Note: the PDK is modified. The flow below ran on ASAP7 with modified .lib files, in which the cells' delays, pin capacitances and power were randomly rescaled. The results are therefore not those of the original ASAP7. The other PDK files (.lef, .gds, wire RC) are unchanged.

## src/rtl/pcs_64b66b_pkg.sv

```systemverilog
// Shared constants and helpers for the 64b/66b PCS receive path.
// Holds sync header codes, control block types, XGMII control characters,
// the 7-bit control characters carried in idle blocks, and the block-lock
// FSM state type.
package pcs_64b66b_pkg;

  // Sync headers
  localparam logic [1:0] D_HDR    = 2'b10;
  localparam logic [1:0] CTRL_HDR = 2'b01;

  // Control block types
  localparam logic [7:0] BT_IDLE  = 8'h1E;
  localparam logic [7:0] BT_START = 8'h78;
  localparam logic [7:0] BT_SEQ   = 8'h4B;
  localparam logic [7:0] BT_TERM0 = 8'h87;
  localparam logic [7:0] BT_TERM1 = 8'h99;
  localparam logic [7:0] BT_TERM2 = 8'hAA;
  localparam logic [7:0] BT_TERM3 = 8'hB4;
  localparam logic [7:0] BT_TERM4 = 8'hCC;
  localparam logic [7:0] BT_TERM5 = 8'hD2;
  localparam logic [7:0] BT_TERM6 = 8'hE1;
  localparam logic [7:0] BT_TERM7 = 8'hFF;

  // XGMII control characters
  localparam logic [7:0] XG_IDLE  = 8'h07;
  localparam logic [7:0] XG_LPI   = 8'h06;
  localparam logic [7:0] XG_START = 8'hFB;
  localparam logic [7:0] XG_TERM  = 8'hFD;
  localparam logic [7:0] XG_ERROR = 8'hFE;
  localparam logic [7:0] XG_SEQ   = 8'h9C;

  // 7-bit control characters inside idle blocks
  localparam logic [6:0] C7_IDLE  = 7'h00;
  localparam logic [6:0] C7_LPI   = 7'h06;
  localparam logic [6:0] C7_ERROR = 7'h1E;

  typedef enum logic [1:0] {
    LK_HUNT,
    LK_SLIP_WT,
    LK_LOCKED
  } lock_state_e;

  function automatic logic hdr_is_valid(input logic [1:0] hdr);
    return (hdr == D_HDR) || (hdr == CTRL_HDR);
  endfunction

  // Number of data octets preceding /T/ for a terminate block type;
  // 8 means the type is not a terminate.
  function automatic int unsigned term_len(input logic [7:0] bt);
    case (bt)
      BT_TERM0: return 0;
      BT_TERM1: return 1;
      BT_TERM2: return 2;
      BT_TERM3: return 3;
      BT_TERM4: return 4;
      BT_TERM5: return 5;
      BT_TERM6: return 6;
      BT_TERM7: return 7;
      default:  return 8;
    endcase
  endfunction

endpackage

```

## src/rtl/pcs_block_lock.sv

```systemverilog
// Block-lock acquisition and monitoring on 64b/66b sync headers.
// Ports:
//   clk, rst        receive clock, async active-high reset
//   blk_valid       a block is accepted this cycle
//   sync_hdr        sync header of the accepted block
//   block_lock      high while in the LOCKED state
//   slip            one-cycle bit-slip request to the gearbox
module pcs_block_lock
  import pcs_64b66b_pkg::*;
#(
  parameter int unsigned LOCK_CNT   = 64,
  parameter int unsigned WINDOW     = 64,
  parameter int unsigned BAD_SH_MAX = 16,
  parameter int unsigned SLIP_WAIT  = 32
) (
  input  logic       clk,
  input  logic       rst,
  input  logic       blk_valid,
  input  logic [1:0] sync_hdr,
  output logic       block_lock,
  output logic       slip
);

  localparam int unsigned SH_W  = $clog2(LOCK_CNT + 1);
  localparam int unsigned WIN_W = $clog2(WINDOW + 1);
  localparam int unsigned BAD_W = $clog2(BAD_SH_MAX + 1);
  localparam int unsigned SW_W  = $clog2(SLIP_WAIT + 1);

  lock_state_e      state_q, state_d;
  logic [SH_W-1:0]  sh_cnt_q, sh_cnt_d;
  logic [WIN_W-1:0] win_cnt_q, win_cnt_d;
  logic [BAD_W-1:0] bad_cnt_q, bad_cnt_d;
  logic [SW_W-1:0]  slip_cnt_q, slip_cnt_d;
  logic             block_lock_q, block_lock_d;
  logic             slip_q, slip_d;
  logic             hdr_ok;

  assign hdr_ok     = hdr_is_valid(sync_hdr);
  assign block_lock = block_lock_q;
  assign slip       = slip_q;

  // Counters are compared against THRESHOLD-1 on the current value so the
  // transition happens on the block that makes the count reach THRESHOLD.
  always_comb begin
    state_d      = state_q;
    sh_cnt_d     = sh_cnt_q;
    win_cnt_d    = win_cnt_q;
    bad_cnt_d    = bad_cnt_q;
    slip_cnt_d   = slip_cnt_q;
    block_lock_d = block_lock_q;
    slip_d       = 1'b0;   // SLIP always falls after one cycle
    if (blk_valid) begin
      case (state_q)
        LK_HUNT: begin
          if (hdr_ok) begin
            if (sh_cnt_q == SH_W'(LOCK_CNT - 1)) begin
              state_d      = LK_LOCKED;
              block_lock_d = 1'b1;
              sh_cnt_d     = '0;
              win_cnt_d    = '0;
              bad_cnt_d    = '0;
            end else begin
              sh_cnt_d = sh_cnt_q + 1'b1;
            end
          end else begin
            state_d    = LK_SLIP_WT;
            slip_d     = 1'b1;
            sh_cnt_d   = '0;
            slip_cnt_d = '0;
          end
        end
        LK_SLIP_WT: begin
          if (slip_cnt_q == SW_W'(SLIP_WAIT - 1)) begin
            state_d    = LK_HUNT;
            slip_cnt_d = '0;
          end else begin
            slip_cnt_d = slip_cnt_q + 1'b1;
          end
        end
        LK_LOCKED: begin
          // Loss of lock takes priority over the window wrap.
          if (!hdr_ok && bad_cnt_q == BAD_W'(BAD_SH_MAX - 1)) begin
            state_d      = LK_HUNT;
            block_lock_d = 1'b0;
            slip_d       = 1'b1;
            sh_cnt_d     = '0;
            win_cnt_d    = '0;
            bad_cnt_d    = '0;
          end else if (win_cnt_q == WIN_W'(WINDOW - 1)) begin
            win_cnt_d = '0;
            bad_cnt_d = '0;
          end else begin
            win_cnt_d = win_cnt_q + 1'b1;
            if (!hdr_ok) begin
              bad_cnt_d = bad_cnt_q + 1'b1;
            end
          end
        end
        default: begin
          state_d = LK_HUNT;
        end
      endcase
    end
  end

  always_ff @(posedge clk or posedge rst) begin
    if (rst) begin
      state_q      <= LK_HUNT;
      sh_cnt_q     <= '0;
      win_cnt_q    <= '0;
      bad_cnt_q    <= '0;
      slip_cnt_q   <= '0;
      block_lock_q <= 1'b0;
      slip_q       <= 1'b0;
    end else begin
      state_q      <= state_d;
      sh_cnt_q     <= sh_cnt_d;
      win_cnt_q    <= win_cnt_d;
      bad_cnt_q    <= bad_cnt_d;
      slip_cnt_q   <= slip_cnt_d;
      block_lock_q <= block_lock_d;
      slip_q       <= slip_d;
    end
  end

endmodule

```

## src/rtl/pcs_rx_decoder.sv

```systemverilog
// Single-lane 64b/66b receive PCS decoder.
// Ports:
//   RX_CLK, RST       receive clock, async active-high reset
//   RX_BLOCK          66-bit descrambled block ([1:0] header, [9:2] type)
//   RX_BLOCK_VALID    RX_BLOCK is accepted this cycle
//   RXD, RX_C         decoded XGMII octets and per-lane control flags
//   RX_VALID          one-cycle strobe per accepted block
//   BLOCK_LOCK        block lock achieved
//   SLIP              one-cycle bit-slip request to the gearbox
//   ERR_CNT           saturating count of errored blocks while locked
module pcs_rx_decoder
  import pcs_64b66b_pkg::*;
#(
  parameter int unsigned LOCK_CNT   = 64,
  parameter int unsigned WINDOW     = 64,
  parameter int unsigned BAD_SH_MAX = 16,
  parameter int unsigned SLIP_WAIT  = 32
) (
  input  logic        RX_CLK,
  input  logic        RST,
  input  logic [65:0] RX_BLOCK,
  input  logic        RX_BLOCK_VALID,
  output logic [63:0] RXD,
  output logic [7:0]  RX_C,
  output logic        RX_VALID,
  output logic        BLOCK_LOCK,
  output logic        SLIP,
  output logic [15:0] ERR_CNT
);

  logic        block_lock;
  logic [63:0] rxd_q, rxd_d;
  logic [7:0]  rx_c_q, rx_c_d;
  logic        rx_valid_q, rx_valid_d;
  logic [15:0] err_cnt_q, err_cnt_d;

  logic [63:0] dec_data;
  logic [7:0]  dec_ctrl;
  logic        dec_err;
  logic [6:0]  c7;
  logic [63:0] pay_ext;
  int unsigned t_n;

  pcs_block_lock #(
    .LOCK_CNT  (LOCK_CNT),
    .WINDOW    (WINDOW),
    .BAD_SH_MAX(BAD_SH_MAX),
    .SLIP_WAIT (SLIP_WAIT)
  ) u_lock (
    .clk       (RX_CLK),
    .rst       (RST),
    .blk_valid (RX_BLOCK_VALID),
    .sync_hdr  (RX_BLOCK[1:0]),
    .block_lock(block_lock),
    .slip      (SLIP)
  );

  // Payload zero-extended to 64 bits so octet selects never run off the end.
  assign pay_ext = {8'h00, RX_BLOCK[65:10]};

  always_comb begin
    dec_data = {8{XG_ERROR}};
    dec_ctrl = '1;
    dec_err  = 1'b0;
    c7       = '0;
    t_n      = term_len(RX_BLOCK[9:2]);
    if (RX_BLOCK[1:0] == D_HDR) begin
      dec_data = RX_BLOCK[65:2];
      dec_ctrl = '0;
    end else if (RX_BLOCK[1:0] == CTRL_HDR) begin
      case (RX_BLOCK[9:2])
        BT_IDLE: begin
          for (int unsigned k = 0; k < 8; k++) begin
            c7 = RX_BLOCK[10 + 7*k +: 7];
            case (c7)
              C7_IDLE:  dec_data[8*k +: 8] = XG_IDLE;
              C7_LPI:   dec_data[8*k +: 8] = XG_LPI;
              C7_ERROR: dec_data[8*k +: 8] = XG_ERROR;
              default: begin
                dec_data[8*k +: 8] = XG_ERROR;
                dec_err            = 1'b1;
              end
            endcase
          end
          dec_ctrl = '1;
        end
        BT_START: begin
          dec_data = {RX_BLOCK[65:10], XG_START};
          dec_ctrl = 8'h01;
        end
        BT_SEQ: begin
          dec_data = {32'h0, RX_BLOCK[33:10], XG_SEQ};
          dec_ctrl = 8'h01;
        end
        default: begin
          if (t_n < 8) begin
            for (int unsigned k = 0; k < 8; k++) begin
              if (k < t_n) begin
                dec_data[8*k +: 8] = pay_ext[8*k +: 8];
              end else if (k == t_n) begin
                dec_data[8*k +: 8] = XG_TERM;
              end else begin
                dec_data[8*k +: 8] = XG_IDLE;
              end
            end
            dec_ctrl = 8'hFF << t_n;
          end else begin
            dec_err = 1'b1;
          end
        end
      endcase
    end else begin
      dec_err = 1'b1;
    end
  end

  always_comb begin
    rxd_d      = rxd_q;
    rx_c_d     = rx_c_q;
    rx_valid_d = 1'b0;
    err_cnt_d  = err_cnt_q;
    if (RX_BLOCK_VALID) begin
      rx_valid_d = 1'b1;
      if (block_lock) begin
        rxd_d  = dec_data;
        rx_c_d = dec_ctrl;
        if (dec_err && err_cnt_q != '1) begin
          err_cnt_d = err_cnt_q + 16'd1;
        end
      end else begin
        rxd_d  = {8{XG_ERROR}};
        rx_c_d = '1;
      end
    end
  end

  always_ff @(posedge RX_CLK or posedge RST) begin
    if (RST) begin
      rxd_q      <= '0;
      rx_c_q     <= '0;
      rx_valid_q <= 1'b0;
      err_cnt_q  <= '0;
    end else begin
      rxd_q      <= rxd_d;
      rx_c_q     <= rx_c_d;
      rx_valid_q <= rx_valid_d;
      err_cnt_q  <= err_cnt_d;
    end
  end

  assign RXD        = rxd_q;
  assign RX_C       = rx_c_q;
  assign RX_VALID   = rx_valid_q;
  assign BLOCK_LOCK = block_lock;
  assign ERR_CNT    = err_cnt_q;

endmodule

```

## config.mk

```make
export PLATFORM = asap7
export DESIGN_NAME = pcs_rx_decoder
export DESIGN_NICKNAME = d
export VERILOG_FILES = /design/src/rtl/pcs_64b66b_pkg.sv /design/src/rtl/pcs_block_lock.sv /design/src/rtl/pcs_rx_decoder.sv
export SDC_FILE = /design/constraint.sdc
export NUM_CORES = 1
export LEC_CHECK = 0
export ABC_AREA = 0
export BC_NLDM_LIB_FILES = /design/modified/asap7sc7p5t_AO_RVT_FF_nldm_211120.lib /design/modified/asap7sc7p5t_INVBUF_RVT_FF_nldm_220122.lib /design/modified/asap7sc7p5t_OA_RVT_FF_nldm_211120.lib /design/modified/asap7sc7p5t_SIMPLE_RVT_FF_nldm_211120.lib /design/modified/asap7sc7p5t_SEQ_RVT_FF_nldm_220123.lib
export BUFFER_PORTS_ARGS = -buffer_cell BUFx2_ASAP7_75t_R
export CAP_MARGIN = 10
export CORE_AREA = 1 1 18.2 18.4
export CORNER = BC
export DETAILED_ROUTE_END_ITERATION = 12
export DIE_AREA = 0 0 19.2 19.4
export PLACE_DENSITY = 0.68
export SYNTH_ARGS = -nofsm -noshare
export SYNTH_HDL_FRONTEND = slang
export SYNTH_SLANG_ARGS = --single-unit
```

## constraint.sdc

```tcl
# times in ps, capacitances in fF
create_clock -name RX_CLK -period 710 [get_ports RX_CLK]
set_input_delay 35.5 -clock RX_CLK [delete_from_list [all_inputs] [get_ports RX_CLK]]
set_output_delay 35.5 -clock RX_CLK [all_outputs]
set_load 3 [all_outputs]
```

## asap7_excerpts/config.mk

```make
# From asap7/config.mk (excerpt)
# A value set with ?= is a default, which the design's own settings replace.
export DONT_USE_CELLS          = *x1p*_ASAP7* *xp*_ASAP7*
export DONT_USE_CELLS          += SDF* ICG*
export IO_PLACER_H             ?= M4
export IO_PLACER_V             ?= M5
export MIN_ROUTING_LAYER       ?= M2
export MIN_CLK_ROUTING_LAYER   ?= M4
export MAX_ROUTING_LAYER       ?= M7
```

## asap7_excerpts/tech.lef

```lef
# From asap7/lef/asap7_tech_1x_201209.lef (excerpt)
LAYER M1
  TYPE ROUTING ;
  DIRECTION VERTICAL ;
  PITCH 0.036 ;
  WIDTH 0.018 ;
END M1
LAYER M2
  TYPE ROUTING ;
  DIRECTION HORIZONTAL ;
  WIDTH 0.018 ;
  PITCH 0.045 0.036 ;
END M2
LAYER M3
  TYPE ROUTING ;
  DIRECTION VERTICAL ;
  PITCH 0.036 ;
  WIDTH 0.018 ;
END M3
LAYER M4
  TYPE ROUTING ;
  DIRECTION HORIZONTAL ;
  PITCH 0.048 ;
  WIDTH 0.024 ;
END M4
LAYER M5
  TYPE ROUTING ;
  DIRECTION VERTICAL ;
  PITCH 0.048 ;
  WIDTH 0.024 ;
END M5
LAYER M6
  TYPE ROUTING ;
  DIRECTION HORIZONTAL ;
  PITCH 0.064 ;
  WIDTH 0.032 ;
END M6
LAYER M7
  TYPE ROUTING ;
  DIRECTION VERTICAL ;
  PITCH 0.064 ;
  WIDTH 0.032 ;
  TYPE ROUTING ;
  DIRECTION VERTICAL ;
END M7
# From asap7/lef/asap7sc7p5t_28_R_1x_220121a.lef (excerpt)
SITE asap7sc7p5t
  CLASS CORE ;
  SIZE 0.054 BY 0.270 ;
END asap7sc7p5t
```

## asap7_excerpts/setRC.tcl

```tcl
# From asap7/setRC.tcl (excerpt)
# kohm/um and fF/um, for estimates until the routed wires are extracted.
set_layer_rc -layer M2 -resistance 4.62311E-02 -capacitance 1.84542E-01
set_layer_rc -layer M3 -resistance 3.63251E-02 -capacitance 1.53955E-01
set_layer_rc -layer M4 -resistance 2.03083E-02 -capacitance 1.89434E-01
set_layer_rc -layer M5 -resistance 1.93005E-02 -capacitance 1.71593E-01
set_layer_rc -layer M6 -resistance 1.18619E-02 -capacitance 1.76146E-01
set_layer_rc -layer M7 -resistance 1.25311E-02 -capacitance 1.47030E-01
set_wire_rc -signal -resistance 3.23151E-02 -capacitance 1.73323E-01
set_wire_rc -clock -resistance 5.13971E-02 -capacitance 1.44549E-01
```

## asap7_excerpts/modified/cells.lib

```liberty
/* modified .lib (not the original values) */
/* An excerpt, not the whole library; the values are the modified ones that the flow read. It holds,
   for a selection of cell families, the type with the most instances after synthesis of the first
   run. Some cells of the worst setup path after layout of the first run are included. Delay tables
   are given for some arcs of that path, cut to the rows and columns near its slews and loads. The
   other tables are samples, cut to their first index points. Units and nominal conditions, the same
   in each file, are given once. Everything else is left out. */
/* /design/modified/asap7sc7p5t_AO_RVT_FF_nldm_211120.lib (modified) */
library (asap7sc7p5t_AO_RVT_FF_nldm_211120) {
  delay_model : table_lookup;
  capacitive_load_unit (1,ff);
  leakage_power_unit : "1pW";
  time_unit : "1ps";
  voltage_unit : "1V";
  nom_voltage : 0.77;
  lu_table_template (delay_template_7x7_x1) {
    variable_1 : input_net_transition;
    variable_2 : total_output_net_capacitance;
  }
  cell (AO21x1_ASAP7_75t_R) {
    area : 0.08748;
    leakage_power () {
      value : 85.2957;
    }
    pin (Y) {
      direction : output;
      function : "(A1 * A2) + (B)";
      timing () {
        related_pin : "A1";
        timing_sense : positive_unate;
        timing_type : combinational;
        cell_rise (delay_template_7x7_x1) {
          index_1 ("5, 10");
          index_2 ("0.72, 1.44");
          values ( \
            "13.6591, 16.1789", \
            "14.6317, 17.1556" \
          );
        }
      }
    }
    pin (A1) {
      direction : input;
      capacitance : 0.830811;
    }
    pin (A2) {
      direction : input;
      capacitance : 0.849792;
    }
    pin (B) {
      direction : input;
      capacitance : 0.85018;
    }
  }
}
/* /design/modified/asap7sc7p5t_INVBUF_RVT_FF_nldm_220122.lib (modified) */
library (asap7sc7p5t_INVBUF_RVT_FF_nldm_211120) {
  lu_table_template (delay_template_7x7_x1) {
    variable_1 : input_net_transition;
    variable_2 : total_output_net_capacitance;
  }
  power_lut_template (power_template_7x7_x1) {
    variable_1 : input_transition_time;
    variable_2 : total_output_net_capacitance;
  }
  cell (BUFx2_ASAP7_75t_R) {
    area : 0.0729;
    leakage_power () {
      value : 92.1973;
    }
    pin (Y) {
      direction : output;
      function : "A";
      timing () {
        related_pin : "A";
        timing_sense : positive_unate;
        timing_type : combinational;
        cell_rise (delay_template_7x7_x1) {
          index_1 ("5, 10");
          index_2 ("1.44, 2.88");
          values ( \
            "22.3294, 26.3537", \
            "25.0125, 29.0265" \
          );
        }
      }
    }
    pin (A) {
      direction : input;
      capacitance : 0.761695;
    }
  }
  cell (INVx1_ASAP7_75t_R) {
    area : 0.04374;
    leakage_power () {
      value : 24.136;
    }
    pin (Y) {
      direction : output;
      function : "!A";
      timing () {
        related_pin : "A";
        timing_sense : negative_unate;
        timing_type : combinational;
        cell_rise (delay_template_7x7_x1) {
          index_1 ("5, 10");
          index_2 ("0.72, 1.44, 2.88");
          values ( \
            "8.54578, 11.7952, 18.1581", \
            "10.9777, 14.5622, 20.8964" \
          );
        }
      }
      internal_power () {
        related_pin : "A";
        rise_power (power_template_7x7_x1) {
          index_1 ("5, 10, 20");
          index_2 ("0.72, 1.44");
          values ( \
            "0.201387, 0.20741", \
            "0.193901, 0.197526", \
            "0.196516, 0.197932" \
          );
        }
      }
    }
    pin (A) {
      direction : input;
      capacitance : 0.813622;
    }
  }
}
/* /design/modified/asap7sc7p5t_OA_RVT_FF_nldm_211120.lib (modified) */
library (asap7sc7p5t_OA_RVT_FF_nldm_211120) {
  lu_table_template (delay_template_7x7_x1) {
    variable_1 : input_net_transition;
    variable_2 : total_output_net_capacitance;
  }
  power_lut_template (power_template_7x7_x1) {
    variable_1 : input_transition_time;
    variable_2 : total_output_net_capacitance;
  }
  cell (OA21x2_ASAP7_75t_R) {
    area : 0.10206;
    leakage_power () {
      value : 80.5072;
    }
    pin (Y) {
      direction : output;
      function : "(A1 * B) + (A2 * B)";
      timing () {
        related_pin : "A1";
        timing_sense : positive_unate;
        timing_type : combinational;
        cell_rise (delay_template_7x7_x1) {
          index_1 ("5, 10");
          index_2 ("1.44, 2.88, 5.76");
          values ( \
            "18.4627, 21.45, 26.5668", \
            "20.1879, 23.1758, 28.2887" \
          );
        }
      }
      internal_power () {
        related_pin : "B";
        when : "(!A1 * A2)";
        rise_power (power_template_7x7_x1) {
          index_1 ("5, 10, 20");
          index_2 ("1.44, 2.88");
          values ( \
            "0.19899, 0.208199", \
            "0.193583, 0.202181", \
            "0.189224, 0.195377" \
          );
        }
      }
    }
    pin (A1) {
      direction : input;
      capacitance : 0.772946;
    }
    pin (A2) {
      direction : input;
      capacitance : 0.810612;
    }
    pin (B) {
      direction : input;
      capacitance : 0.795401;
    }
  }
}
/* /design/modified/asap7sc7p5t_SIMPLE_RVT_FF_nldm_211120.lib (modified) */
library (asap7sc7p5t_SIMPLE_RVT_FF_nldm_250407) {
  lu_table_template (delay_template_7x7) {
    variable_1 : input_net_transition;
    variable_2 : total_output_net_capacitance;
  }
  cell (AND2x2_ASAP7_75t_R) {
    area : 0.08748;
    cell_leakage_power : 69.456;
    leakage_power () {
      value : 69.456;
    }
    pin (Y) {
      direction : output;
      function : "(A * B)";
    }
    pin (A) {
      direction : input;
      capacitance : 0.627735;
    }
    pin (B) {
      direction : input;
      capacitance : 0.640482;
    }
  }
  cell (AND2x4_ASAP7_75t_R) {
    area : 0.1458;
    pin (Y) {
      direction : output;
      function : "(A * B)";
      timing () {
        related_pin : "B";
        timing_sense : positive_unate;
        timing_type : combinational;
        cell_fall (delay_template_7x7) {
          index_1 ("20, 40, 80");
          index_2 ("5.76, 11.52, 23.04");
          values ( \
            "35.4998, 42.1492, 54.2976", \
            "43.8209, 50.6678, 62.9027", \
            "55.5836, 62.6981, 75.149" \
          );
        }
      }
    }
    pin (A) {
      direction : input;
      capacitance : 1.2524;
    }
    pin (B) {
      direction : input;
      capacitance : 1.2069;
    }
  }
  cell (AND4x2_ASAP7_75t_R) {
    area : 0.11664;
    pin (Y) {
      direction : output;
      function : "(A * B * C * D)";
      timing () {
        related_pin : "C";
        timing_sense : positive_unate;
        timing_type : combinational;
        cell_fall (delay_template_7x7) {
          index_1 ("20, 40, 80");
          index_2 ("1.44, 2.88");
          values ( \
            "31.5934, 35.3192", \
            "39.842, 43.7758", \
            "50.9528, 55.1982" \
          );
        }
      }
    }
    pin (A) {
      direction : input;
      capacitance : 0.729101;
    }
    pin (B) {
      direction : input;
      capacitance : 0.681143;
    }
    pin (C) {
      direction : input;
      capacitance : 0.678617;
    }
    pin (D) {
      direction : input;
      capacitance : 0.698299;
    }
  }
  cell (NAND2x1_ASAP7_75t_R) {
    area : 0.08748;
    cell_leakage_power : 73.753;
    leakage_power () {
      value : 73.753;
    }
    pin (Y) {
      direction : output;
      function : "(!A) + (!B)";
      timing () {
        related_pin : "A";
        timing_sense : negative_unate;
        timing_type : combinational;
        cell_rise (delay_template_7x7) {
          index_1 ("5, 10, 20");
          index_2 ("0.72, 1.44");
          values ( \
            "12.4855, 15.7091", \
            "15.1243, 18.3672", \
            "19.7938, 23.6523" \
          );
        }
      }
    }
    pin (A) {
      direction : input;
      capacitance : 1.21925;
    }
    pin (B) {
      direction : input;
      capacitance : 1.22102;
    }
  }
  cell (NOR2x1_ASAP7_75t_R) {
    area : 0.08748;
    cell_leakage_power : 48.1665;
    leakage_power () {
      value : 48.1665;
    }
    pin (Y) {
      direction : output;
      function : "(!A * !B)";
      timing () {
        related_pin : "A";
        timing_sense : negative_unate;
        timing_type : combinational;
        cell_rise (delay_template_7x7) {
          index_1 ("5, 10, 20");
          index_2 ("0.72, 1.44, 2.88");
          values ( \
            "10.228, 13.0756, 18.6453", \
            "12.0652, 15.0037, 20.6012", \
            "14.432, 17.9356, 24.1553" \
          );
        }
      }
    }
    pin (A) {
      direction : input;
      capacitance : 1.1657;
    }
    pin (B) {
      direction : input;
      capacitance : 1.18148;
    }
  }
  cell (OR3x1_ASAP7_75t_R) {
    area : 0.08748;
    cell_leakage_power : 48.7805;
    leakage_power () {
      value : 48.7805;
    }
    pin (Y) {
      direction : output;
      function : "(A) + (B) + (C)";
    }
    pin (A) {
      direction : input;
      capacitance : 0.843267;
    }
    pin (B) {
      direction : input;
      capacitance : 0.791011;
    }
    pin (C) {
      direction : input;
      capacitance : 0.833686;
    }
  }
  cell (OR4x2_ASAP7_75t_R) {
    area : 0.11664;
    pin (Y) {
      direction : output;
      function : "(A) + (B) + (C) + (D)";
      timing () {
        related_pin : "C";
        timing_sense : positive_unate;
        timing_type : combinational;
        cell_fall (delay_template_7x7) {
          index_1 ("20, 40, 80");
          index_2 ("2.88, 5.76");
          values ( \
            "73.3525, 83.7376", \
            "80.052, 90.4539", \
            "90.8642, 101.627" \
          );
        }
      }
      timing () {
        related_pin : "D";
        timing_sense : positive_unate;
        timing_type : combinational;
        cell_fall (delay_template_7x7) {
          index_1 ("20, 40, 80, 160");
          index_2 ("1.44, 2.88, 5.76");
          values ( \
            "67.0784, 73.5651, 83.948", \
            "72.2948, 78.7787, 89.1717", \
            "79.889, 86.5814, 97.2954", \
            "92.8858, 99.8373, 110.858" \
          );
        }
      }
    }
    pin (A) {
      direction : input;
      capacitance : 0.847469;
    }
    pin (B) {
      direction : input;
      capacitance : 0.792021;
    }
    pin (C) {
      direction : input;
      capacitance : 0.789071;
    }
    pin (D) {
      direction : input;
      capacitance : 0.812332;
    }
  }
  cell (OR5x1_ASAP7_75t_R) {
    area : 0.11664;
    pin (Y) {
      direction : output;
      function : "(A) + (B) + (C) + (D) + (E)";
      timing () {
        related_pin : "B";
        timing_sense : positive_unate;
        timing_type : combinational;
        cell_fall (delay_template_7x7) {
          index_1 ("40, 80, 160");
          index_2 ("1.44, 2.88");
          values ( \
            "75.0719, 85.3315", \
            "87.5427, 98.0886", \
            "107.838, 118.658" \
          );
        }
      }
    }
    pin (A) {
      direction : input;
      capacitance : 0.731869;
    }
    pin (B) {
      direction : input;
      capacitance : 0.673997;
    }
    pin (C) {
      direction : input;
      capacitance : 0.671411;
    }
    pin (D) {
      direction : input;
      capacitance : 0.671935;
    }
    pin (E) {
      direction : input;
      capacitance : 0.724527;
    }
  }
  cell (TIEHIx1_ASAP7_75t_R) {
    area : 0.04374;
    cell_leakage_power : 0.812955;
    leakage_power () {
      value : 0.812955;
    }
    pin (H) {
      direction : output;
      function : "1";
    }
  }
  cell (XNOR2x2_ASAP7_75t_R) {
    area : 0.16038;
    pin (Y) {
      direction : output;
      function : "(A * B) + (!A * !B)";
      timing () {
        related_pin : "B";
        timing_sense : non_unate;
        timing_type : combinational;
        cell_rise (delay_template_7x7) {
          index_1 ("10, 20");
          index_2 ("1.44, 2.88, 5.76");
          values ( \
            "39.1464, 43.2254, 50.5458", \
            "43.8881, 47.9646, 55.2906" \
          );
        }
      }
    }
    pin (A) {
      direction : input;
      capacitance : 1.53678;
    }
    pin (B) {
      direction : input;
      capacitance : 1.44036;
    }
  }
  cell (XOR2x2_ASAP7_75t_R) {
    area : 0.16038;
    cell_leakage_power : 175.069;
    leakage_power () {
      value : 175.069;
    }
    pin (Y) {
      direction : output;
      function : "(A * !B) + (!A * B)";
    }
    pin (A) {
      direction : input;
      capacitance : 1.41407;
    }
    pin (B) {
      direction : input;
      capacitance : 1.53607;
    }
  }
}
/* /design/modified/asap7sc7p5t_SEQ_RVT_FF_nldm_220123.lib (modified) */
library (asap7sc7p5t_SEQ_RVT_FF_nldm_220123) {
  lu_table_template (delay_template_7x7) {
    variable_1 : input_net_transition;
    variable_2 : total_output_net_capacitance;
  }
  power_lut_template (passive_power_template_7x1) {
    variable_1 : input_transition_time;
  }
  cell (DFFASRHQNx1_ASAP7_75t_R) {
    area : 0.37908;
    leakage_power () {
      value : 190.671;
    }
    pin (QN) {
      direction : output;
      function : "IQN";
      timing () {
        related_pin : "CLK";
        timing_sense : non_unate;
        timing_type : rising_edge;
        cell_fall (delay_template_7x7) {
          index_1 ("20, 40");
          index_2 ("2.88, 5.76, 11.52");
          values ( \
            "57.742, 68.6249, 86.1766", \
            "62.4175, 73.3092, 90.8717" \
          );
        }
      }
    }
    pin (CLK) {
      direction : input;
      capacitance : 0.62894;
      internal_power () {
        when : "(!D * !RESETN * !SETN * !QN)";
        rise_power (passive_power_template_7x1) {
          index_1 ("5, 10");
          values ( \
            "0.43485, 0.428558" \
          );
        }
      }
    }
    pin (D) {
      direction : input;
      capacitance : 0.779286;
    }
    pin (RESETN) {
      direction : input;
      capacitance : 1.00364;
    }
    pin (SETN) {
      direction : input;
      capacitance : 1.45558;
    }
    ff (IQN,IQNN) {
      clear : "!SETN";
      clocked_on : "CLK";
      next_state : "!D";
      preset : "!RESETN";
    }
  }
}
```

(results with the modified .lib)
* Word-level counts from Yosys, hierarchy flattened
Cells that the tools add are included.
Storage, ports and cells: flip-flop bits (word level) 118, bits in latches 0, memory bits (writable) 0, ROM bits 0, input port bits 69, memories kept 0
Operators by class: $add $sub $neg 5, $mul 0, divide/modulo/power cells 0, magnitude comparators 9, equal/unequal tests 50, shift-type cells 1, mux-type cells 79, bitwise logic cells 0, reduce and logical (&&, ||, !) cells 32
Operator list (number):
- two-way mux 64 bit | 4
- one-hot mux 64 bit (3 select lines) | 1
- two-way mux 8 bit | 20
- one-hot mux 8 bit (2 select lines) | 9
- equality test 3 x 32 -> 1 bit (first input constant) | 4
- less-than comparator 3 x 32 -> 1 bit (first input constant) | 4
- equality test 2 x 32 -> 1 bit (first input constant) | 2
- equality test 8 bit (second input constant) | 8
- less-than comparator 1 x 32 -> 1 bit (first input constant) | 2
- less-than comparator 2 x 32 -> 1 bit (first input constant) | 2
- equality test 7 x 3 -> 1 bit (second input constant) | 8
- equality test 7 x 5 -> 1 bit (second input constant) | 8
- zero test 7 bit | 8
- two-way mux 7 bit | 7
- equality test 1 x 32 -> 1 bit (first input constant) | 1
- zero test 32 bit | 1
- less-than comparator 32 x 4 -> 1 bit (second input constant) | 1
- one-hot mux 4 bit (8 select lines) | 1
- left shift 8 x 32 -> 8 bit (first input constant) | 1
- one-hot mux 7 bit (2 select lines) | 2
- two-way mux 5 bit | 5
- OR reduction 3 bit | 8
- two-way mux 1 bit | 18
- adder 16 x 1 -> 16 bit (second input constant) | 1
- 30 further kinds | 50

* Logic depth before layout (Yosys ltp)
Gate-level depths: netlist of the first run.
depth after elaboration 15, mapped depth 10, gate-level depth less buffers 7

* Modules after synthesis
Synthesis of the first run repeated with hierarchy kept, for this count alone.
Unflattened totals: cell total of the unflattened synthesis 871, area, all modules 115.649 um2
Modules (own cells, without submodules):
- pcs_rx_decoder | times used 1, cells each 682, area each 89.113 um2, seq. area each 33.738 um2
- pcs_block_lock | times used 1, cells each 189, area each 26.536 um2, seq. area each 10.993 um2

* Least setup slack after synthesis of the first run
Ideal clock, no wire load.
path kind reg2reg, start point register err_cnt_q[1] (netlist: ERR_CNT[1]), end point register err_cnt_q[0] (netlist: ERR_CNT[0]), library setup time 22.0 ps, arrival 496.9 ps, required time 688.0 ps, path slack 191.1 ps, stages on the path, launching flop included 9, path buffers 1, period minus slack after synthesis 518.9 ps, cells stage by stage DFFASRHQNx1 > OR5x1 > OR4x2 > OR4x2 > OR4x2 > AND2x4 > BUFx12f > NAND2x2 > XNOR2x1
Between the ends: cells in the longest elaborated chain, start to end 3
RTL lines:
- from (decl) | line pcs_rx_decoder.sv:35 | logic [15:0] err_cnt_q, err_cnt_d;
- from (signal assigned) | line pcs_rx_decoder.sv:147 | err_cnt_q <= err_cnt_d;
- != test 16 bit | line pcs_rx_decoder.sv:127 | if (dec_err && err_cnt_q != '1) begin
- logical AND 1 bit | line pcs_rx_decoder.sv:127
- AND reduction 3 bit (no line)
No other way between the ends. A chain may end at the register's enable or synchronous reset.

* Worst setup path in the final report of the first run
start point register err_cnt_q[1] (netlist: ERR_CNT[1]), end point register err_cnt_q[14] (netlist: ERR_CNT[14])
Between the ends: cells in the longest elaborated chain, start to end 3, elaborated cells on any way between the ends 4
RTL lines:
- branches (longest 3 deep; another with adder 16 x 1 -> 16 bit)
Several ways; the timed one is not identified.

* Cells and area after synthesis of the first run, for the excerpt's cell types
Cells by type:
- INVx1 | number 139, area 6.080 um2
- DFFASRHQNx1 | number 118, area 44.731 um2
- AO21x1 | number 67, area 5.861 um2
- OA21x2 | number 61, area 6.226 um2
- AND2x2 | number 48, area 4.199 um2
- BUFx2 | number 38, area 2.770 um2
- NAND2x1 | number 37, area 3.237 um2
- OR3x1 | number 36, area 3.149 um2
- NOR2x1 | number 19, area 1.662 um2
- XOR2x2 | number 13, area 2.085 um2
- XNOR2x2 | number 7, area 1.123 um2
- AND4x2 | number 6, area 0.700 um2
- OR5x1 | number 6, area 0.700 um2
- OR4x2 | number 4, area 0.467 um2
- AND2x4 | number 1, area 0.146 um2
- TIEHIx1 | number 1, area 0.044 um2
- other types (27) | number 262, area 33.461 um2
- all cells | number 863, area 116.640 um2

* Cell delays on the worst setup path of the routed design of the first run
Extracted parasitics: loads include the wires, and delays are computed at the effective capacitance, not at the whole load.
Launch: path kind reg2reg, launch clock arrival 128.3 ps
Arcs:
- DFFASRHQNx1 | pins CLK->QN, transitions rise->fall, input wire delay 0.0 ps, input transition 23.7 ps, output load 6.32 fF, cell delay 70.8 ps
- OR5x1 | pins B->Y, transitions fall->fall, input wire delay 0.9 ps, input transition 50.5 ps, output load 2.39 fF, cell delay 85.0 ps
- OR4x2 | pins D->Y, transitions fall->fall, input wire delay 0.3 ps, input transition 42.0 ps, output load 2.93 fF, cell delay 79.3 ps
- OR4x2 | pins C->Y, transitions fall->fall, input wire delay 0.2 ps, input transition 32.7 ps, output load 2.97 fF, cell delay 77.9 ps
- OR4x2 | pins D->Y, transitions fall->fall, input wire delay 0.2 ps, input transition 32.8 ps, output load 2.73 fF, cell delay 76.1 ps
- AND2x4 | pins B->Y, transitions fall->fall, input wire delay 0.3 ps, input transition 31.6 ps, output load 13.65 fF, cell delay 48.7 ps
- AND4x2 | pins C->Y, transitions fall->fall, input wire delay 0.9 ps, input transition 37.7 ps, output load 1.41 fF, cell delay 38.8 ps
- XNOR2x2 | pins B->Y, transitions fall->rise, input wire delay 0.1 ps, input transition 15.8 ps, output load 1.00 fF, cell delay 40.7 ps
End of the path: arrival 648.4 ps, required time 822.3 ps, path slack 173.9 ps

(results with the modified .lib)
==> run_results.csv, run 1 <==
group,metric,value,unit
clock_tree,cts_buffers,17,
sta,slew_violations,27,
clock_tree,cts_root_buf,"BUFx4",
sta,skew,6.54,ps
clock_tree,clk_path_buf_depth,2,
placed_design,dp_cells,1229,
floorplanning,die_h,19.4,um
clock_tree,clk_pin_slew,24,ps
cells_and_area,nFillCells,1540,
sta,tightestPinTransition,349,ps
yosys,avgSynthCellArea,0.135,sq um
placed_design,routabilityCongestion,0.597,
cells_and_area,diodes,0,
global_routing,grt_pass1_wl,5040,um
drt,viasPerCell,7.31,
cells_and_area,fin_nets,1369,
cells_and_area,fin_cells,1441,
sta,layout_min_cycle_time,536,ps
drt,routed_wl,3320,um
placed_design,placed_cell_area,134,sq um
global_routing,grt.total_usage,10.7,%
drt,routedWlPerCell,2.30,um
clock_tree,post-cts-setup-buffer-count,0,
pwr,ir_drop,0.00200,V
drt,drt-initial-drc-count,293,
cells_and_area,multi_input_area,62.6,sq um
placed_design,dp_slack,169,ps
drt,drcViolationCount,0,
sta,setup_viol,0,
floorplanning,dieArea,372,sq um
cells_and_area,layout-area-overhead-vs-synth,30.7,%
floorplanning,rows,64,
yosys,synth_cell_types,43,
global_routing,grt_pass1_vias,9433,
sta,grt_setup_unrepaired,"no",
setup_path,critPathLaunchType,"flip-flop",
drt,ant_nets,0,
global_routing,grt_max_degree,81,
clock_tree,hold_buffers,179,
yosys,synthArstFlopShare,100,%
floorplanning,top_level_ports,160,
run,maxCapViolCount,0,
yosys,syn_area,117,sq um
setup_path,required,822,ps
clock_tree,clock_sinks,118,
sta,finalSetupTns,0,ps
cells_and_area,finalInstanceArea,152,sq um
setup_path,end_kind,"flip-flop",
yosys,synth_seq_cells,118,
sta,hold_violations,0,
sta,setup_ws,174,ps
placed_design,numPortBuffers,159,
clock_tree,htree_levels,4,
cells_and_area,layout-drive-gt1-share,46.3,%
clock_tree,clkLatencyLatePin,129,ps
floorplanning,chipWidth,19.2,um
drt,dr_total_vias,10500,
setup_path,worstPathArrival,648,ps
min_path,hp-class,"input pin to flip-flop",
sta,finalCritPeriodShare,75.5,%
sta,max_freq,1.87,GHz
floorplanning,initial_core_util,39.3,%
yosys,synthFlopType,"DFFASRHQNx1",
setup_path,critical_path_class,"flip-flop to flip-flop",
global_routing,grt_overflow,0,
placed_design,dp_hpwl,2370,um
floorplanning,core_area,297,sq um
clock_tree,ctsResizeCount,0,
yosys,synth-warning-count,1,
pwr,p_leak,85.0,nW
cells_and_area,ff_latch_area,44.7,sq um
sta,maxSlewHeadroom,-8.95,%
run_status,status,"complete, but fails checks",
pwr,power_density,5790,mW/mm^2
pwr,finalPower,0.883,mW
yosys,ys_seq_area_share,38.4,%
drt,drtPass1Iterations,4,
run_status,violations,"max-slew violations",
setup_path,crit_fanout,14,
yosys,syn_inst,863,
clock_tree,cts_tree,"built",
[Yosys cell counts, drive strengths merged, types with 2 or more instances]
| master | count | area [sq um] |
|---|---|---|
| OAI21 | 26 | 3.03 |
| OR5 | 6 | 0.700 |
| NAND2 | 38 | 3.38 |
| NAND3 | 2 | 0.321 |
| AO21 | 67 | 5.86 |
| AO221 | 8 | 1.17 |
| XNOR2 | 17 | 2.87 |
| AND5 | 2 | 0.233 |
| DFFASRHQN | 118 | 44.7 |
| INV | 139 | 6.08 |
| OA33 | 2 | 0.292 |
| OR4 | 23 | 2.41 |
| AOI22 | 8 | 1.17 |
| AOI21 | 6 | 0.700 |
| AO32 | 12 | 1.40 |
| OAI22 | 7 | 1.02 |
| AO222 | 2 | 0.350 |
| BUF | 41 | 3.21 |
| NOR2 | 19 | 1.66 |
| XOR2 | 13 | 2.08 |
| OA211 | 14 | 1.63 |
| AND4 | 25 | 2.64 |
| OA31 | 10 | 2.19 |
| OA21 | 61 | 6.23 |
| OR2 | 14 | 1.22 |
| AO22 | 25 | 3.28 |
| AOI211 | 3 | 0.525 |
| AND2 | 49 | 4.34 |
| OA22 | 39 | 5.69 |
| AND3 | 26 | 2.38 |
| OR3 | 38 | 3.41 |
[cells by family after synthesis]
| family | count (synthesis) | synth area share [%] |
|---|---|---|
| compound gates | 291 | 29.8 |
| other cells | 1 | 0.0375 |
| simple gates | 243 | 19.6 |
| buf+inv | 180 | 7.96 |
| flops | 118 | 38.4 |
| xor+xnor | 30 | 4.25 |
[cells in the final DEF (no fill, tap or decap), types with 12 or more instances in the layout]
cell	count
OR2x2	14
INVx1	137
AO21x1	67
OR3x1	36
XOR2x2	13
NAND2x1	37
NOR2x1	19
BUFx10	16
OA211x2	14
AND2x2	48
OA21x2	61
BUFx2	339
AND4x1	19
TIEHIx1	118
OAI21x1	26
AO32x1	12
OR4x1	19
AO22x1	25
OA22x2	39
DFFASRHQNx1	118
AND3x1	19
[critical path, stage by stage, from the launching register on]
cell and delay [ps]:
DFFASRHQNx1 71, OR5x1 85, OR4x2 79, OR4x2 78, OR4x2 76, AND2x4 49, AND4x2 39, XNOR2x2 41
[metrics by stage]
stage          hold WS, ps  utilization [%]
2_1_floorplan         24.2                -
3_3_place_gp          46.9             45.2
3_5_place_dp          47.3             45.2
4_1_cts            0.00880             51.4
5_1_grt              0.437             51.4
6_report              4.86             51.4
[layout make-up]
| type | count | share of cell area (%) |
|---|---|---|
| Clock buffer | 19 | 2.41 |
| Clock inverter | 13 | 0.918 |
| Inverter | 139 | 4.03 |
| Multi-Input combinational cell | 564 | 41.0 |
| Sequential cell | 118 | 29.3 |
| Tap cell | 128 | 2.45 |
| Tie cell | 118 | 3.39 |
| Timing Repair Buffer | 342 | 16.4 |
[state kept, by name (all words and copies together), names as in the netlist]
name / count
u_lock.sh_cnt_q: 7
u_lock.slip: 1
RXD: 64
u_lock.bad_cnt_q: 5
u_lock.slip_cnt_q: 6
RX_VALID: 1
RX_C: 8
u_lock.block_lock: 1
ERR_CNT: 16
u_lock.state_q: 2
u_lock.win_cnt_q: 7
[power breakdown]
group | internal (mW) | switching, mW | leakage (nW)
registers | 0.315 | 0.0449 | 14.3
clock network | 0.148 | 0.150 | 4.36
logic | 0.0995 | 0.126 | 66.3
total | 0.562 | 0.321 | 85.0
[routing by layer]
| metal | vias to the layer above | wire length [um] | GRT usage [%] |
|---|---|---|---|
| M7 | - | 0 | 0 |
| M6 | 0 | 0 | 0 |
| M5 | 0 | 111 | 2.99 |
| M4 | 121 | 400 | 2.84 |
| M3 | 874 | 1580 | 20.7 |
| M2 | 5739 | 1230 | 25.9 |
| M1 | 3799 | - | - |
[path summary, 6_finish.rpt]
kind / start / depth (start not counted) / slack, ps / endpoint
max: ERR_CNT[1] / 7 / 174 / ERR_CNT[14]
min: RX_BLOCK[59] / 5 / 5 / RXD[57]
max reg2reg: ERR_CNT[1] / 7 / 174 / ERR_CNT[14]
min reg2reg: u_lock.sh_cnt_q[4] / 1 / 48 / u_lock.sh_cnt_q[4]
max in group asynchronous: RST / 7 / 515 / RXD[13]
min in group asynchronous: RST / 6 / 21 / RXD[5]
Note: power is estimated with default switching activity, not from simulation.
==> run 2, diff against run 1 <==
--- a/config.mk
+++ b/config.mk
@@ -13,7 +13,7 @@
 export CORNER = BC
 export DETAILED_ROUTE_END_ITERATION = 12
 export DIE_AREA = 0 0 19.2 19.4
-export PLACE_DENSITY = 0.68
+export PLACE_DENSITY = 0.71
 export SYNTH_ARGS = -nofsm -noshare
 export SYNTH_HDL_FRONTEND = slang
 export SYNTH_SLANG_ARGS = --single-unit
==> constraint.sdc (replaced) <==
# times in ps, capacitances in fF
create_clock -name RX_CLK -period 455 [get_ports RX_CLK]
set_input_delay 22.75 -clock RX_CLK [delete_from_list [all_inputs] [get_ports RX_CLK]]
set_output_delay 22.75 -clock RX_CLK [all_outputs]
set_load 3 [all_outputs]
(results with the modified .lib)
==> run 2 against run 1 <==
Net effect: the flow finishes with violations (negative setup slack); fmax grew 7.4%; clock power grew 65%; register-to-register slack lost 220 ps; routed wire length grew 3.1%; via count grew 3.3%; flip-flop and latch count is the same.
==> run_results.csv, run 2 (synthesis gave the netlist of run 1 again) <==
group,metric,value,unit
setup_path,rr_worst_depth,7,
setup_path,crit_fanout,7,
cells_and_area,layout_commonest_cell,"BUFx2",
clock_tree,cts_root_buf,"BUFx4",
setup_path,slowest_stage,"OR5x1",
pwr,ir_drop,0.00331,V
global_routing,grt.busiest_layer,"M2",
global_routing,grt_pass1_wl,5240,um
global_routing,grt_pass1_vias,9957,
floorplanning,core_area,297,sq um
sta,finalCritPeriodShare,110,%
global_routing,grt_max_degree,76,
global_routing,m2_usage,25.0,%
placed_design,placed_cell_area,140,sq um
pwr,p_leak,94.2,nW
sta,slew_violations,0,
pwr,power_density,8950,mW/mm^2
min_path,worstHoldEndpoint,"RXD[52]",
global_routing,use_m3,22.1,%
setup_path,reg2reg_slack,-44,ps
cells_and_area,layout-area-overhead-vs-synth,37.9,%
floorplanning,initial_core_util,39.3,%
cells_and_area,largest_reg_flops,64,
clock_tree,clk_path_buf_depth,2,
sta,tightestPinTransition,246,ps
clock_tree,clock_sinks,118,
clock_tree,ctsResizeCount,0,
drt,viasPerCell,7.09,
floorplanning,dieArea,372,sq um
run,maxCapViolCount,0,
setup_path,path_delay_family,"simple AND/OR/NAND/NOR gates",
drt,routed_wl,3420,um
run_status,status,"complete, but fails checks",
sta,skew,7.49,ps
clock_tree,cts_tree,"built",
placed_design,numPortBuffers,159,
cells_and_area,fin_nets,1462,
setup_path,worst_path_most_repeated_cell,"OR4x2",
global_routing,grt_overflow,0,
clock_tree,htree_levels,4,
floorplanning,chipWidth,19.2,um
drt,drcViolationCount,0,
placed_design,routabilityCongestion,0.598,
setup_path,cp.depth,7,
setup_path,cp_slowest_stage_delay,80,ps
setup_path,worstPathArrival,612,ps
setup_path,crit_start,"ERR_CNT[4]",
cells_and_area,finalInstanceArea,161,sq um
setup_path,r2r_start,"ERR_CNT[4]",
min_path,min_path_cells,5,
clock_tree,clkLatencyLatePin,131,ps
cells_and_area,layout-drive-gt1-share,50.0,%
sta,grt_setup_unrepaired,"yes",
floorplanning,rows,64,
global_routing,grt.total_usage,11.0,%
sta,max_freq,2.00,GHz
min_path,hp-class,"input pin to flip-flop",
drt,routedWlPerCell,2.23,um
min_path,hp-start,"RX_BLOCK[54]",
sta,setup_viol,16,
global_routing,m4_usage,3.51,%
drt,dr_total_vias,10900,
sta,hold_slack,2.49,ps
drt,drtPass1Iterations,4,
floorplanning,top_level_ports,160,
cells_and_area,final_cell_mix,"BUFx2 (370), INVx1 (137), DFFASRHQNx1 (118), TIEHIx1 (118), AO21x1 (67)",
drt,drt-initial-drc-count,338,
pwr,finalPower,1.44,mW
setup_path,critical_path_class,"flip-flop to flip-flop",
setup_path,critPathLaunchType,"flip-flop",
setup_path,end_kind,"flip-flop",
setup_path,path_cells,"OR5x1 > OR4x2 > OR4x2 > OR4x2 > AND2x4 > AND4x2 > XNOR2x2",
drt,ant_nets,0,
sta,setup_ws,-44.4,ps
cells_and_area,diodes,0,
clock_tree,cts_buffers,17,
cells_and_area,final_util,54.2,%
run_status,violations,"negative setup slack",
placed_design,dp_hpwl,2500,um
clock_tree,clk_pin_slew,24,ps
sta,hold_violations,0,
sta,maxSlewHeadroom,23.2,%
setup_path,worst-path-buf-inv,0,
sta,layout_min_cycle_time,499,ps
floorplanning,die_h,19.4,um
setup_path,required,568,ps
setup_path,r2r_end,"ERR_CNT[10]",
-- run 2: cell count changes in the layout (fill, tap and decap cells not counted), moves of 2 or more --
cell | previous run | this run
BUFx2 | 339 | 370
BUFx3 | 3 | 62
BUFx12 | 1 | 3
OR3x2 | 0 | 2
OR3x1 | 36 | 34
INVx5 | 4 | 2
-- run 2: through the flow --
step           setup TNS, ps  std cells  setup slack, ps
6_report                -567       1534            -44.4
3_5_place_dp            -629       1288            -51.1
2_1_floorplan           -868        980            -61.6
4_1_cts                 -578       1534            -44.4
3_3_place_gp            -551       1288            -45.7
5_1_grt                 -698       1534            -51.9
-- run 2: power breakdown --
part	switching [mW]	internal [mW]	total, mW	leakage, nW
sequential	0.0502	0.490	0.540	14.3
clock	0.231	0.260	0.491	4.88
combinational	0.227	0.182	0.409	75.1
-- run 2: worst max-delay path by stage --
stage | endpoint
after detailed placement | ERR_CNT[12]
final | ERR_CNT[10]
after floorplan | ERR_CNT[0]
after global placement | ERR_CNT[11]
after CTS | ERR_CNT[10]
after global routing | ERR_CNT[14]
-- run 2: metal layers --
metal,part of all wire (%),wire length [um]
M7,0,0
M6,0,0
M5,3.9,134
M4,12,424
M3,49,1670
M2,35,1190
-- run 2: timing repair --
item	in CTS	in global routing
cloned	1	0
setup endpoints to repair	16	16
setup buffers	1	0
endpoints found under the hold margin	148	0
hold buffers	212	0
pin swaps	5	3
-- run 2: final cells by class --
| type | instances | area (sq um) |
|---|---|---|
| multi-input cells | 565 | 62.7 |
| tie cells | 118 | 5.16 |
| clock buffers | 21 | 4.24 |
| flip-flops and latches | 118 | 44.7 |
| fillers | 1537 | 136 |
| well taps | 128 | 3.73 |
| inverters | 139 | 6.15 |
| clock inverters | 11 | 1.46 |
| repair buffers | 434 | 32.7 |
-- run 2: worst min-delay path: cells and delay by family --
kind                   cells  cell delay (ps)
AOI/OAI and AO/OA          2               40
buffers and inverters      3               85
